<file path="src/rtl/reg_scoreboard_pkg.sv">
// reg_scoreboard_pkg
// Shared defaults and types for the register-pending scoreboard.
//   AW       : register-number width
//   NREG     : number of architectural registers (2**AW)
//   CW       : pending-counter width per register
//   regnum_t : a register number
//   pcnt_t   : a pending count
//   PCNT_MAX : the largest pending count a counter can hold
package reg_scoreboard_pkg;

    localparam int AW   = 5;
    localparam int NREG = 2 ** AW;
    localparam int CW   = 2;

    typedef logic [AW-1:0] regnum_t;
    typedef logic [CW-1:0] pcnt_t;

    localparam pcnt_t PCNT_MAX = pcnt_t'((1 << CW) - 1);

endpackage

</file>
<file path="src/rtl/sb_pend_counter.sv">
// sb_pend_counter
// One saturating up/down pending-write counter.
// Ports:
//   clk, rst_n : clock, asynchronous active-low reset
//   inc        : one write issued to this register this cycle
//   dec[1:0]   : writes retired this cycle (write-back plus cancel, 0..2)
//   count      : current (registered) pending count
//   ovf        : this cycle's increment is lost because the count is at maximum
//   unf        : this cycle's retirements exceed the pending writes
module sb_pend_counter #(
    parameter int CW = reg_scoreboard_pkg::CW
) (
    input  logic          clk,
    input  logic          rst_n,
    input  logic          inc,
    input  logic [1:0]    dec,
    output logic [CW-1:0] count,
    output logic          ovf,
    output logic          unf
);

    localparam logic [CW-1:0] CNT_MAX = '1;

    logic [CW-1:0] count_q;
    logic [CW-1:0] count_d;
    // Two's-complement CW+2-bit sum: bit CW+1 is the sign, bit CW flags a
    // result above the counter range (range is -2 .. 2**CW).
    logic [CW+1:0] sum;

    always_comb begin
        // NOTE: every variable assigned here gets a value on every path, so no latch is inferred.
        sum     = {2'b00, count_q} + (CW+2)'(inc) - (CW+2)'(dec);
        count_d = sum[CW-1:0];
        if (sum[CW+1]) begin
            count_d = '0;
        end else if (sum[CW]) begin
            count_d = CNT_MAX;
        end
    end

    assign ovf   = inc && (dec == 2'd0) && (count_q == CNT_MAX);
    assign unf   = sum[CW+1];
    assign count = count_q;

    always_ff @(posedge clk or negedge rst_n) begin
        // NOTE: non-blocking assignments keep every flop updating from pre-edge values.
        if (!rst_n) begin
            count_q <= '0;
        end else begin
            count_q <= count_d;
        end
    end

endmodule

</file>
<file path="src/rtl/reg_scoreboard.sv">
// reg_scoreboard
// Register-pending scoreboard beside the ID stage. Counts in-flight writes
// per destination register, answers same-cycle busy queries for rs/rt and
// raises the decode stall request. Register 0 is never tracked.
// Optional feature macro: REG_SCOREBOARD_WB_BYPASS_EN -- a register with
// exactly one pending write reports not busy in the cycle its write-back
// arrives (register file writes first half, reads second half).
// Ports:
//   clk, rst_n               : clock, asynchronous active-low reset
//   issue_valid, issue_dst   : a register-writing instruction leaves decode
//   wb_valid, wb_dst         : write-back of a register
//   cancel_valid, cancel_dst : an issued instruction is squashed
//   rs, rt                   : source registers of the instruction in decode
//   rs_busy, rt_busy         : source has pending writes
//   stall                    : rs_busy | rt_busy
//   any_busy                 : some register has a nonzero count (registered only)
//   err_ovf, err_unf         : sticky overflow / underflow flags, cleared by reset
module reg_scoreboard #(
    parameter int AW   = reg_scoreboard_pkg::AW,
    parameter int NREG = reg_scoreboard_pkg::NREG,
    parameter int CW   = reg_scoreboard_pkg::CW
) (
    input  logic          clk,
    input  logic          rst_n,
    input  logic          issue_valid,
    input  logic [AW-1:0] issue_dst,
    input  logic          wb_valid,
    input  logic [AW-1:0] wb_dst,
    input  logic          cancel_valid,
    input  logic [AW-1:0] cancel_dst,
    input  logic [AW-1:0] rs,
    input  logic [AW-1:0] rt,
    output logic          rs_busy,
    output logic          rt_busy,
    output logic          stall,
    output logic          any_busy,
    output logic          err_ovf,
    output logic          err_unf
);

    logic [CW-1:0]   count [NREG];
    logic [NREG-1:0] nz;
    logic [NREG-1:0] ovf;
    logic [NREG-1:0] unf;
    logic            err_ovf_q;
    logic            err_unf_q;

    for (genvar r = 0; r < NREG; r++) begin : g_reg
        if (r == 0) begin : g_r0
            // r0 is hardwired zero: no counter, never busy, never errors.
            assign count[r] = '0;
            assign ovf[r]   = 1'b0;
            assign unf[r]   = 1'b0;
        end else begin : g_rn
            logic       inc;
            logic [1:0] dec;

            assign inc = issue_valid && (issue_dst == AW'(r));
            assign dec = {1'b0, wb_valid && (wb_dst == AW'(r))}
                       + {1'b0, cancel_valid && (cancel_dst == AW'(r))};

            sb_pend_counter #(.CW(CW)) u_cnt (
                .clk   (clk),
                .rst_n (rst_n),
                .inc   (inc),
                .dec   (dec),
                .count (count[r]),
                .ovf   (ovf[r]),
                .unf   (unf[r])
            );
        end
        assign nz[r] = |count[r];
    end

    always_comb begin
        rs_busy = nz[rs];
        rt_busy = nz[rt];
`ifdef REG_SCOREBOARD_WB_BYPASS_EN
        // Only the last outstanding write can be bypassed; cancels never bypass.
        if (wb_valid && (wb_dst == rs) && (count[rs] == CW'(1))) begin
            rs_busy = 1'b0;
        end
        if (wb_valid && (wb_dst == rt) && (count[rt] == CW'(1))) begin
            rt_busy = 1'b0;
        end
`endif
    end

    assign stall    = rs_busy | rt_busy;
    assign any_busy = |nz;

    always_ff @(posedge clk or negedge rst_n) begin
        if (!rst_n) begin
            err_ovf_q <= 1'b0;
            err_unf_q <= 1'b0;
        end else begin
            err_ovf_q <= err_ovf_q | (|ovf);
            err_unf_q <= err_unf_q | (|unf);
        end
    end

    assign err_ovf = err_ovf_q;
    assign err_unf = err_unf_q;

endmodule

</file>
<file path="config.mk">
export PLATFORM = asap7
export DESIGN_NAME = reg_scoreboard
export DESIGN_NICKNAME = d
export VERILOG_FILES = /design/src/rtl/reg_scoreboard_pkg.sv /design/src/rtl/sb_pend_counter.sv /design/src/rtl/reg_scoreboard.sv
export SDC_FILE = /design/constraint.sdc
export NUM_CORES = 1
export LEC_CHECK = 0
export BUFFER_PORTS_ARGS = -buffer_cell BUFx2_ASAP7_75t_R
export CAP_MARGIN = 20
export CORE_UTILIZATION = 30
export CORNER = BC
export DETAILED_ROUTE_END_ITERATION = 7
export PLACE_DENSITY = 0.52
export REMOVE_ABC_BUFFERS = 1
export SYNTH_ARGS = -nofsm -noshare
export SYNTH_HDL_FRONTEND = slang
export SYNTH_SLANG_ARGS = --single-unit
</file>
<file path="constraint.sdc">
# times in ps, capacitances in fF
create_clock -name clk -period 470 [get_ports clk]
set_input_delay 70.5 -clock clk [delete_from_list [all_inputs] [get_ports clk]]
set_output_delay 70.5 -clock clk [all_outputs]
set_load 5 [all_outputs]
</file>
# Word-level counts from Yosys, hierarchy flattened
# Cells that the tools add are included.
# word_totals
latch_bits,0
input_bits,30
memories,0
mem_bits_rw,0
output_inout_bits,6
register_bits,64
wordCells,541
romBits,0
# op_classes
n_reduce_logical,220
n_lt_le_gt_ge,2
eq_ne,124
bitwise,3
shift,0
n_addsub,93
mux,66
mul,0
div,0
# op_table
cell,count
"5-bit == test, second input constant",48
1-bit logical AND,155
2-bit two-way mux,62
4-bit by 2-bit subtractor with 4-bit output,31
"5-bit by 4-bit == test with 1-bit output, second input constant",24
2-bit by 1-bit adder with 3-bit output,31
1-bit by 1-bit adder with 2-bit output,31
"2-bit == test, second input constant",31
2-bit zero test,31
2-bit OR reduction,31
31-bit OR reduction,2
62-bit OR reduction,1
"5-bit by 3-bit == test with 1-bit output, second input constant",12
"5-bit by 2-bit == test with 1-bit output, second input constant",6
"5-bit by 1-bit == test with 1-bit output, second input constant",3
"5-bit by 6-bit less-than comparator with 1-bit output, second input constant",2
1-bit binary-select mux with 5-bit select,2
1-bit OR,3
1-bit two-way mux,2

# Depth between registers and ports, before layout
# Gate-level depths: netlist of the first run.
# depth
depth_word,8
mapped_depth,12
depth_no_buf,11

# By module
# From an unflattened synthesis of the first run, not the netlist that was laid out.
# hier_totals
hier_cells,1196
area_unflattened_um2,131.614
# by_module_without_submodules
mod,cells_per_inst,area_per_inst_um2,n_inst,seq_area_each_um2
sb_pend_counter,26,2.989,31,0.758
reg_scoreboard,390,38.958,1,0.758

# Worst setup path after synthesis of the first run
# OpenSTA, ideal clock, no wires.
# synth_timing
kind,input -> register
start,in cancel_valid
end,"reg err_unf_q, in the netlist err_unf"
slack_ps,88.1
n_path_buf,1
t_required_ps,464.0
arrival_time_ps,375.9
cell_stages,11
setup_ps,6.0
cell_sequence,AND2x4 > BUFx4f > NAND2x1 > OR4x1 > OR5x1 > FAx1 > OR3x1 > OA211x2 > OR4x1 > OR5x1 > OR4x1
# synth_between
elab_chain_cells,5
elab_cells_between_ends,95
classes_between,add/sub: 62; bitwise: 1; reduce/logical: 32
# synth_lines
item,line,rtl
start: declaration,reg_scoreboard.sv:29,"input logic cancel_valid,"
1-bit logical AND,reg_scoreboard.sv:60,"+ {1'b0, cancel_valid && (cancel_dst == AW'(r))};"
1-bit by 1-bit adder with 2-bit output,reg_scoreboard.sv:60,
4-bit by 2-bit subtractor with 4-bit output,sb_pend_counter.sv:32,"sum = {2'b00, count_q} + (CW+2)'(inc) - (CW+2)'(dec);"
31-bit OR reduction *,reg_scoreboard.sv:98,err_unf_q <= err_unf_q | (|unf);
1-bit OR *,reg_scoreboard.sv:98,
end signal: assignment,reg_scoreboard.sv:98,
end: declaration,reg_scoreboard.sv:46,logic err_unf_q;
# Mark *: on every way between the ends. The rest lies on a longest branch, timed or not.

# Worst setup path after layout of the first run
# layout_timing
start,in cancel_dst[2]
end,"reg err_unf_q, in the netlist err_unf"
# layout_between
elab_chain_cells,6
elab_cells_between_ends,126
classes_between,add/sub: 62; eq/ne: 31; bitwise: 1; reduce/logical: 32
# layout_lines
item,line,rtl
start: declaration,reg_scoreboard.sv:30,"input logic [AW-1:0] cancel_dst,"
5-bit by 1-bit == test with 1-bit output (tied with other cells),reg_scoreboard.sv:60,
1-bit logical AND,reg_scoreboard.sv:60,
1-bit by 1-bit adder with 2-bit output,reg_scoreboard.sv:60,
4-bit by 2-bit subtractor with 4-bit output,sb_pend_counter.sv:32,
31-bit OR reduction *,reg_scoreboard.sv:98,
1-bit OR *,reg_scoreboard.sv:98,
# Marks and branches as above.

==> results of run 1 <==
[report_power, final]
group	internal, W	total (W)	switching (W)
Combinational	0.000257	0.000461	0.000204
Sequential	0.000258	0.000407	0.000150
Clock	0.000104	0.000186	0.0000822
Total	0.000618	0.00105	0.000436
[cells by family (layout without fill, tap and decap cells)]
logic type / after synthesis / in the layout
xor+xnor: 72 / 72
other cells: 1 / 64
compound gates: 280 / 280
simple gates: 434 / 434
buf+inv: 166 / 149
flops: 64 / 64
fa+ha+maj: 22 / 22
[routing by layer]
metal  vias up  GRT usage (%)  part of all wire (%)
M1        3816              -                     -
M2        6074           21.4                    41
M3         624           17.3                    49
M4          34           2.34                   9.2
M5           0           1.11                  0.98
M6           0              0                     0
M7           -              0                     0
[placed cells by master (no fill, tap or decap), types with 6 or more instances in the layout]
cell         count
AND2x2          48
AND3x1          52
AND4x1          56
AND5x1          25
AO21x1          66
AO22x1           7
AOI211x1        14
AOI21x1         19
BUFx2           35
BUFx4            9
DFFASRHQNx1     64
FAx1            14
INVx1           89
MAJx2            8
NAND2x1         54
NAND3x1         17
NOR2x1          34
OA211x2         54
OA21x2          47
OAI21x1         34
OAI22x1          6
OR2x2           44
OR3x1           45
OR4x1           25
OR5x1           24
TIEHIx1         64
XNOR2x2         44
XOR2x2          28
[Yosys cell counts (all sizes together), types with 27 or more instances]
| library cell | n |
|---|---|
| DFFASRHQN | 64 |
| NOR2 | 34 |
| INV | 94 |
| OA211 | 54 |
| XOR2 | 28 |
| BUF | 72 |
| OR3 | 45 |
| OAI21 | 34 |
| OR2 | 44 |
| OA21 | 47 |
| XNOR2 | 44 |
| AND5 | 27 |
| AND4 | 56 |
| NAND2 | 56 |
| AO21 | 66 |
| AND3 | 52 |
| AND2 | 51 |
[sequential cells by signal (all words and copies together), names as in the netlist]
signal / flops
g.g_rn.u_cnt.count: 62
err_ovf: 1
err_unf: 1
[path summary, 6_finish.rpt]
kind	start	endpoint	slack, ps
max	cancel_dst[2]	err_unf	97
min	rst_n	g_reg[8].g_rn.u_cnt.count[1]	38
max reg2reg	g_reg[19].g_rn.u_cnt.count[0]	err_unf	138
min reg2reg	g_reg[13].g_rn.u_cnt.count[0]	g_reg[13].g_rn.u_cnt.count[1]	51
max in group asynchronous	rst_n	err_ovf	341
min in group clk	g_reg[13].g_rn.u_cnt.count[0]	g_reg[13].g_rn.u_cnt.count[1]	51
[final cells by class]
type                            instances  area, µm²  share of cell area (%)
Tap cell                              150       4.37                    3.33
Timing Repair Buffer                   40       2.99                    2.28
Sequential cell                        64       24.3                    18.5
Clock inverter                          1     0.0729                  0.0555
Clock buffer                           14       1.91                    1.45
Multi-Input combinational cell        808       90.7                    69.1
Tie cell                               64       2.80                    2.13
Inverter                               94       4.23                    3.22
[through the flow]
stage          instances  hold WS, ps  instance area (µm²)
2_1_floorplan       1030         46.7                  122
3_3_place_gp        1220         50.4                  129
3_5_place_dp        1220         50.6                  129
4_1_cts             1235         38.7                  131
5_1_grt             1235         38.8                  131
6_report            1235         38.2                  131
[worst reg2reg max path, delay by kind of cell, from the launching register on]
| kind | cells | stage delay [ps] |
|---|---|---|
| adders and majority gates | 1 | 71 |
| and+or+nand+nor | 5 | 154 |
| buffers and inverters | 1 | 16 |
| AOI/OAI and AO/OA | 1 | 28 |
| DFF | 1 | 62 |
==> metrics.yaml, run 1 <==
outcome: "finished clean"
synth_compound_area_share_pct: 26.0
maxCapViolations: 0
grt_pass1_vias: 8795
cts_hold_buf: 0
grt-ovfl-total: 0
core_area_um2: 412
synthCells: 1039
seq_area_frac_synth_pct: 19.4
worst_setup_path_end_kind: "flop"
maxSlewHeadroom_pct: 62.9
reg2reg_depth: 8
finalCritPeriodShare_pct: 79.3
rsz0062_at_grt: "no"
cts_buffers: 9
synth_comb_area_leader: "simple AND/OR/NAND/NOR gates"
finalClockSkew_ps: 4.04
wl_m4_um: 338
finalCriticalPeriod_ps: 373
max-clock-path-buffers: 2
root_buffer: "BUFx4"
netlist_area_um2: 125
cpPeakStageDelay_ps: 68
synth_area_leaders: "DFFASRHQNx1 19%, XNOR2x2 5.6%, OA211x2 5.0%"
routed_via_density: 8.54
numPortBuffers: 35
path_common_cell: "OR4x1"
post-route-util_pct: 31.9
initial_core_util_pct: 30.3
path_cells: "BUFx2 > NOR2x1 > NAND2x1 > OR4x1 > OR5x1 > FAx1 > OR3x1 > OA211x2 > OR4x1 > OR5x1 > OR4x1"
m3_length_um: 1810
wire_per_inst_um: 2.99
maxSlewViolCount: 0
setup_ws_ps: 97.1
critPathKind: "input port to flop"
vias: 10500
peakVddDrop_mv: 1.76
cp_top_family: "simple AND/OR/NAND/NOR gates"
setup_violations: 0
syn_avg_cell_area_um2: 0.120
synthSimpleGateAreaFrac_pct: 34.2
diodes: 0
io-pin-count: 36
syn2layout_area_growth_pct: 5.12
chipWidth_um: 22.4
worstSetupPathDepth: 11
drt_iter0_drc: 253
ys_warn_count: 1
synthArstFlopShare_pct: 100
cts-resized-gates: 0
synth_top_flop_cell: "DFFASRHQNx1"
place_congestion: 0.601
drt_wl_total_um: 3690
cts_tree: "done"
worst_ep_required_time_ps: 515
cts.sinks: 64
htreeDepth: 3
cp.arrival_ps: 418
firstDrtPassIters: 4
synth_cell_types: 49
drt-m2-wl_um: 1500
grt_max_degree: 35
worstSkewPairLatency_ps: 50
hold_path.class: "input port to asynchronous set/reset pin"
synthXorXnorAreaFrac_pct: 9.24
die_area_um2: 502
fillers: 1993
hold_viol: 0
layout.nets: 1125
fmaxAchievable_mhz: 2680
path_buf_inv: 1
path_max_fanout: 14
grt_pass1_wl_um: 5350
worst_slew_pin_slew_ps: 119
synth_adder_area_share_pct: 3.13
track_usage_pct: 8.68
postCtsSetupBuffers: 0
dp_hpwl_um: 2960
yosys.area.top_type: "DFFASRHQNx1"
power_w: 0.00105
synth_top_cell_area_share_pct: 19.4
tns_ps: 0
num_rows: 75
drive_above_1_share_pct: 32.9
cp_slowest_cell: "FAx1"
cp-start-kind: "input port"
die_h_um: 22.4
ys_seq_elements: 64
antenna_left: 0
p_leak_nw: 83.1
powerDensity_mw_per_mm2: 8020
drc_errors: 0
pre_cts_slack_ps: 48.1
clk_pin_slew_ps: 18
No activity file was read; power rests on OpenSTA's default activity.
==> inputs of run 2 (changes only) <==
--- a/config.mk
+++ b/config.mk
@@ -10,7 +10,7 @@
 export CORE_UTILIZATION = 30
 export CORNER = BC
 export DETAILED_ROUTE_END_ITERATION = 7
-export PLACE_DENSITY = 0.52
+export PLACE_DENSITY = 0.53
 export REMOVE_ABC_BUFFERS = 1
 export SYNTH_ARGS = -nofsm -noshare
 export SYNTH_HDL_FRONTEND = slang
==> constraint.sdc (replaced) <==
# times in ps, capacitances in fF
create_clock -name clk -period 330 [get_ports clk]
set_input_delay 49.5 -clock clk [delete_from_list [all_inputs] [get_ports clk]]
set_output_delay 49.5 -clock clk [all_outputs]
set_load 5 [all_outputs]
==> run 2 against run 1 <==
Total power up 53%; flip-flop and latch count unchanged; cell area up 8.7%; die area unchanged; worst hold slack worse by 9.4 ps; register-to-register slack worse by 95 ps; sequential power up 26%.
==> metrics.yaml, run 2 (synthesized netlist as in run 1, its figures left out) <==
outcome: "finished clean"
hold_path.class: "input port to asynchronous set/reset pin"
maxSlewHeadroom_pct: 36.7  # -26 points
critPathKind: "flop to primary output"
drt_iter0_drc: 308  # +22%
chipWidth_um: 22.4  # unchanged
m3_length_um: 1860  # +2.4%
drt-m2-wl_um: 1570  # +4.7%
grt_pass1_vias: 9336  # +6.2%
cts_hold_buf: 0  # unchanged
worst_slew_pin_slew_ps: 203  # +83.9 ps
place_congestion: 0.604  # +0.52%
cp.arrival_ps: 272  # -147 ps
finalCritPeriodShare_pct: 97.3
cts.sinks: 64  # unchanged
grt_pass1_wl_um: 5520  # +3.2%
fmaxAchievable_mhz: 3110
io-pin-count: 36  # unchanged
root_buffer: "BUFx4"
wl_m4_um: 311  # -8.0%
maxSlewViolCount: 0  # unchanged
firstDrtPassIters: 4  # unchanged
wire_per_inst_um: 2.78  # -6.8%
setup_ws_ps: 8.86  # -88.2 ps
die_h_um: 22.4  # unchanged
post-route-util_pct: 34.6  # +2.8 points
routed_via_density: 8.05  # -5.7%
maxCapViolations: 0  # unchanged
largest_reg_flops: 62  # unchanged
syn2layout_area_growth_pct: 14.2
antenna_left: 0  # unchanged
stdcell_area_um2: 143  # +8.7%
rsz0062_at_grt: "yes"
cts_tree: "done"
peakVddDrop_mv: 2.21  # +25%
diodes: 0  # unchanged
drt_wl_total_um: 3770  # +2.4%
max-clock-path-buffers: 2  # unchanged
track_usage_pct: 8.90  # +0.21 points
powerDensity_mw_per_mm2: 11300  # +41%
finalClockSkew_ps: 3.62  # -0.419 ps
core_area_um2: 412  # unchanged
grt_max_degree: 65  # +86%
cts_buffers: 9  # unchanged
worstSkewPairLatency_ps: 50  # about the same
numPortBuffers: 35  # unchanged
drc_errors: 0  # unchanged
setup_violations: 0  # unchanged
layout.nets: 1246  # +11%
pre_cts_slack_ps: -26.6  # -74.7 ps
path_max_fanout: 8  # -6
dp_hpwl_um: 3080  # +3.9%
cp-start-kind: "flop"
num_rows: 75  # unchanged
placed_area_um2: 139  # +7.8%
worst_setup_path_end_kind: "primary output"
clk_pin_slew_ps: 18  # about the same
die_area_um2: 502  # unchanged
tns_ps: 0  # unchanged
initial_core_util_pct: 30.3  # unchanged
vias: 10900  # +3.6%
grt-ovfl-total: 0  # unchanged
finalCriticalPeriod_ps: 321
final_common_cell: "BUFx3"
htreeDepth: 3  # unchanged
p_leak_nw: 95.4  # +15%
hold_viol: 0  # unchanged
drive_above_1_share_pct: 39.7  # +6.8 points
power_w: 0.00162  # +53%
worst_ep_required_time_ps: 281  # -235 ps
final_cell_mix: "117 x BUFx3, 89 x INVx1, 66 x AO21x1"
[run 2: metrics by stage]
stage	hold slack (ps)	instances
floorplan	32.6	1030
global placement	49.5	1330
detailed placement	49.8	1330
CTS	38.3	1348
global route	29.7	1357
finish	28.8	1357
[run 2: final timing paths]
check	start	slack [ps]	cells past startpoint	to
worst min register to register	g_reg[13].g_rn.u_cnt.count[0]	49	1	g_reg[13].g_rn.u_cnt.count[1]
max in group asynchronous	rst_n	246	2	g_reg[28].g_rn.u_cnt.count[0]
min in group clk	g_reg[13].g_rn.u_cnt.count[0]	49	1	g_reg[13].g_rn.u_cnt.count[1]
worst max-delay path	g_reg[4].g_rn.u_cnt.count[0]	9	8	stall
worst min-delay path	rst_n	29	2	g_reg[5].g_rn.u_cnt.count[0]
worst max register to register	g_reg[10].g_rn.u_cnt.count[0]	43	10	err_ovf
[run 2: area by class of cell]
cell class,count,area (µm²)
tap,150,4.37
timing repair buffer,161,14.1
fill,2099,270
multi-input combinational,808,90.7
tie,64,2.80
inverter,94,4.23
clock buffer,14,2.03
sequential,64,24.3
clock inverter,2,0.175
[run 2: report_power, final]
part / switching [W] / internal (W) / leakage (nW) / total [W]
clock network: 0.000123 / 0.000163 / 1.88 / 0.000286
logic: 0.000379 / 0.000436 / 86.0 / 0.000816
registers: 0.000147 / 0.000367 / 7.44 / 0.000514
total: 0.000649 / 0.000966 / 95.4 / 0.00162
[run 2: routing by layer]
layer / share of wire (%) / global-route usage, % / up-vias
M1: - / - / 4059
M2: 42 / 22.0 / 6283
M3: 49 / 17.9 / 555
M4: 8.2 / 2.16 / 31
M5: 0.93 / 1.04 / 0
M6: 0 / 0 / 0
M7: 0 / 0 / -
[run 2: what timing repair did]
item                       in CTS  in global routing
setup buffers                   2                  9
setup endpoints to repair       1                  2
resized for setup               0                  1
[run 2: worst max-delay path, stage by stage (launching register included)]
cell and delay, ps:
DFFASRHQNx1 62, AND2x2 26, AOI211x1 17, AO21x1 20
OA211x2 23, AO21x1 16, OA21x2 19, OR2x2 16
BUFx2 19
==> inputs of run 3 (changes only) <==
--- a/config.mk
+++ b/config.mk
@@ -7,11 +7,14 @@
 export LEC_CHECK = 0
 export BUFFER_PORTS_ARGS = -buffer_cell BUFx2_ASAP7_75t_R
 export CAP_MARGIN = 20
+export CORE_ASPECT_RATIO = 1.75
 export CORE_UTILIZATION = 30
 export CORNER = BC
 export DETAILED_ROUTE_END_ITERATION = 7
-export PLACE_DENSITY = 0.53
+export PLACE_DENSITY = 0.52
 export REMOVE_ABC_BUFFERS = 1
 export SYNTH_ARGS = -nofsm -noshare
 export SYNTH_HDL_FRONTEND = slang
+export SYNTH_HIERARCHICAL = 1
+export SYNTH_MINIMUM_KEEP_SIZE = 0
 export SYNTH_SLANG_ARGS = --single-unit
==> constraint.sdc (replaced) <==
# times in ps, capacitances in fF
create_clock -name clk -period 370 [get_ports clk]
set_input_delay 55.5 -clock clk [delete_from_list [all_inputs] [get_ports clk]]
set_output_delay 55.5 -clock clk [all_outputs]
set_load 5 [all_outputs]
==> run 3 against run 2 <==
Routed wire length rose by 6.5%; total power rose by 39%; sequential share of layout area fell by 1.3 points; synthesized cell count rose by 15%; clock power barely moved; utilization rose by 0.96 points; cell area rose by 8.3%; sequential power rose by 26%; largest cell class unchanged.
==> metrics.yaml, run 3 <==
max-clock-path-buffers: 2  # unchanged
cp_slowest_cell: "DFFASRHQNx1"
cp.arrival_ps: 300  # +28 ps
synth_compound_area_share_pct: 20.6  # -5.4 points
powerDensity_mw_per_mm2: 14500  # +28%
pre_cts_slack_ps: -0.580  # +26.0 ps
p_leak_nw: 102  # +7.4%
r2r-start: "g_reg[9].g_rn.u_cnt/count[1]"
synth_adder_area_share_pct: 4.81  # +1.7 points
die_h_um: 29.7  # +33%
fmaxAchievable_mhz: 2810
clk_pin_slew_ps: 14  # -4 ps
routed_via_density: 7.25  # -9.9%
cellInternalPower_w: 0.00123  # +27%
final_common_cell: "INVx1"
core_area_um2: 434  # +5.3%
synth_comb_area_leader: "simple AND/OR/NAND/NOR gates"
reg2reg_depth: 8  # -2
initial_core_util_pct: 30.3  # about the same
cp-start-kind: "flop"
outcome: "finished clean"
path_max_fanout: 6  # -2
maxCapViolations: 0  # unchanged
chipWidth_um: 17.8  # -20%
ys_warn_count: 63  # +62
worst_ep_required_time_ps: 315  # +34 ps
syn2layout_area_growth_pct: 17.4
antenna_left: 0  # unchanged
grt_pass1_vias: 10800  # +16%
num_rows: 102  # +36%
netlist_area_um2: 132  # +5.4%
cts_tree: "done"
drive_above_1_share_pct: 37.0  # -2.7 points
synth_area_leaders: "DFFASRHQNx1 18%, OR3x1 11%, AND2x2 7.4%"
synthXorXnorAreaFrac_pct: 7.90  # -1.3 points
root_buffer: "BUFx8"
synth_top_cell_area_share_pct: 18.4  # -0.99 points
crit_start: "g_reg[26].g_rn.u_cnt/count[0]"
worst_setup_path_end_kind: "primary output"
drc_errors: 0  # unchanged
final_cell_mix: "174 x INVx1, 169 x OR3x1, 141 x BUFx3"
layout.nets: 1455  # +17%
numPlacedInstances: 1587  # +19%
rsz0062_at_grt: "no"
grt-ovfl-total: 0  # unchanged
diodes: 0  # unchanged
synth_most_common_cell: "INVx1"
synth_cell_types: 36  # -27%
cts_buffers: 9  # unchanged
seq_power_share_pct: 28.9  # -2.9 points
firstDrtPassIters: 4  # unchanged
cts.sinks: 64  # unchanged
vias: 11600  # +6.4%
ys_seq_elements: 64  # unchanged
cpPeakStageDelay_ps: 57  # -5 ps
sw_frac_of_total_pct: 45.0  # +4.8 points
synthSimpleGateAreaFrac_pct: 36.9  # +2.8 points
worst_slew_pin_slew_ps: 149  # -53.8 ps
finalClockSkew_ps: 2.75  # -0.873 ps
drt_wl_total_um: 4020  # +6.5%
htreeDepth: 3  # unchanged
m3_length_um: 2380  # +28%
die_area_um2: 530  # +5.5%
synthArstFlopShare_pct: 100  # unchanged
finalCriticalPeriod_ps: 355
wl_m4_um: 240  # -23%
path_cells: "INVx1 > OR4x1 > OR5x1 > OR5x1 > OR4x1 > OR4x1 > BUFx2"
worstSkewPairLatency_ps: 44  # -6 ps
setup_ws_ps: 14.5  # +5.65 ps
peakVddDrop_mv: 3.65  # +66%
yosys.area.top_type: "DFFASRHQNx1"
cts_hold_buf: 0  # unchanged
hold_path.class: "input port to asynchronous set/reset pin"
critPathKind: "flop to primary output"
grt_max_degree: 37  # -43%
setup_violations: 0  # unchanged
place_congestion: 0.618  # +2.3%
grt_pass1_wl_um: 5930  # +7.3%
rr_endpoint: "err_unf"
numPortBuffers: 35  # unchanged
dp_hpwl_um: 3360  # +9.2%
postCtsSetupBuffers: 0  # -2
r2r_slack_ps: 88  # +45 ps
io-pin-count: 36  # unchanged
cts-resized-gates: 0  # unchanged
maxSlewHeadroom_pct: 53.5  # +17 points
crit_end: "any_busy"
synth_common_cells: "174 x INVx1, 169 x OR3x1, 111 x AND2x2"
hold_viol: 0  # unchanged
whs_ps: 33.3  # +4.50 ps
track_usage_pct: 9.03  # +0.13 points
maxSlewViolCount: 0  # unchanged
p_clk_share_pct: 12.7  # -5.0 points
finalCritPeriodShare_pct: 96.1
final_cells: 1603  # +18%
largest_reg_flops: 62  # unchanged
path_common_cell: "OR4x1"
seq_area_frac_synth_pct: 18.4  # -0.99 points
p_switching_w: 0.00101  # +55%
synth_top_flop_cell: "DFFASRHQNx1"
drt-m2-wl_um: 1280  # -19%
drt_iter0_drc: 242  # -21%
syn_avg_cell_area_um2: 0.110  # -8.5%
synthCells: 1196  # +15%
combPwrFrac_pct: 58.4  # +7.9 points
wire_per_inst_um: 2.51  # -9.9%
## run 3: changes by cell type after synthesis, moves of 34 or more
| cell | delta |
|---|---|
| OR3x1 | +124 |
| BUFx2 | -40 |
| OAI22x1 | +56 |
| OA21x2 | -45 |
| AND3x1 | +34 |
| AND2x2 | +63 |
| OR2x2 | -41 |
| AND4x1 | -40 |
| INVx2 | +59 |
| INVx1 | +85 |
## run 3: cells by family after synthesis
group	Yosys count
other	32
buffers and inverters	260
AO/OA/AOI/OAI	214
AND/OR/NAND/NOR	533
adder cells (fa/ha/maj)	31
XOR/XNOR	62
flip-flops	64
## run 3: worst min path at each step
stage | endpoint | cells past startpoint | slack, ps
after CTS | g_reg[18].g_rn.u_cnt/count[0] | 1 | 35
final | g_reg[18].g_rn.u_cnt/count[0] | 1 | 33
after floorplan | err_ovf | 0 | 39
after global routing | g_reg[18].g_rn.u_cnt/count[0] | 1 | 34
after detailed placement | g_reg[13].g_rn.u_cnt/count[0] | 2 | 58
after global placement | g_reg[20].g_rn.u_cnt/count[0] | 2 | 58
## run 3: layer usage
metal  GRT usage (%)  up-vias
M1                 -     4328
M2              16.6     6665
M3              22.6      556
M4              1.31       74
M5              2.37        2
M6                 0        2
M7                 0        -
## run 3: area by class of cell
class	instances	area, µm²
clock buffers	13	2.29
inverters	238	11.4
repair buffers	177	15.0
tie cells	64	2.80
multi-input cells	840	92.5
well taps	204	5.95
fillers	2279	280
clock inverters	3	0.262
flip-flops and latches	64	24.3
## run 3: critical path, delay by kind of cell, from the launching register on
family / cells / cell delay, ps
buf+inv: 2 / 42
flops: 1 / 57
simple gates: 5 / 156
## run 3: power by group through the flow
stage | sequential, W | clock [W] | combinational (W)
6_report | 0.000647 | 0.000285 | 0.00131
5_1_grt | 0.000659 | 0.000301 | 0.00136
3_3_place_gp | 0.000651 | 0 | 0.00129
2_1_floorplan | 0.000619 | 0 | 0.00103
4_1_cts | 0.000645 | 0.000291 | 0.00130
3_5_place_dp | 0.000651 | 0 | 0.00130
## run 3: metrics by stage
step | utilization (%) | TNS [ps] | total power, W | cell area (µm²)
2_1_floorplan | - | -3.64 | 0.00165 | 131
3_5_place_dp | 35.0 | -0.580 | 0.00195 | 152
4_1_cts | 35.6 | 0 | 0.00224 | 154
6_report | 35.6 | 0 | 0.00224 | 154
5_1_grt | 35.6 | 0 | 0.00232 | 154
3_3_place_gp | 35.0 | 0 | 0.00194 | 152
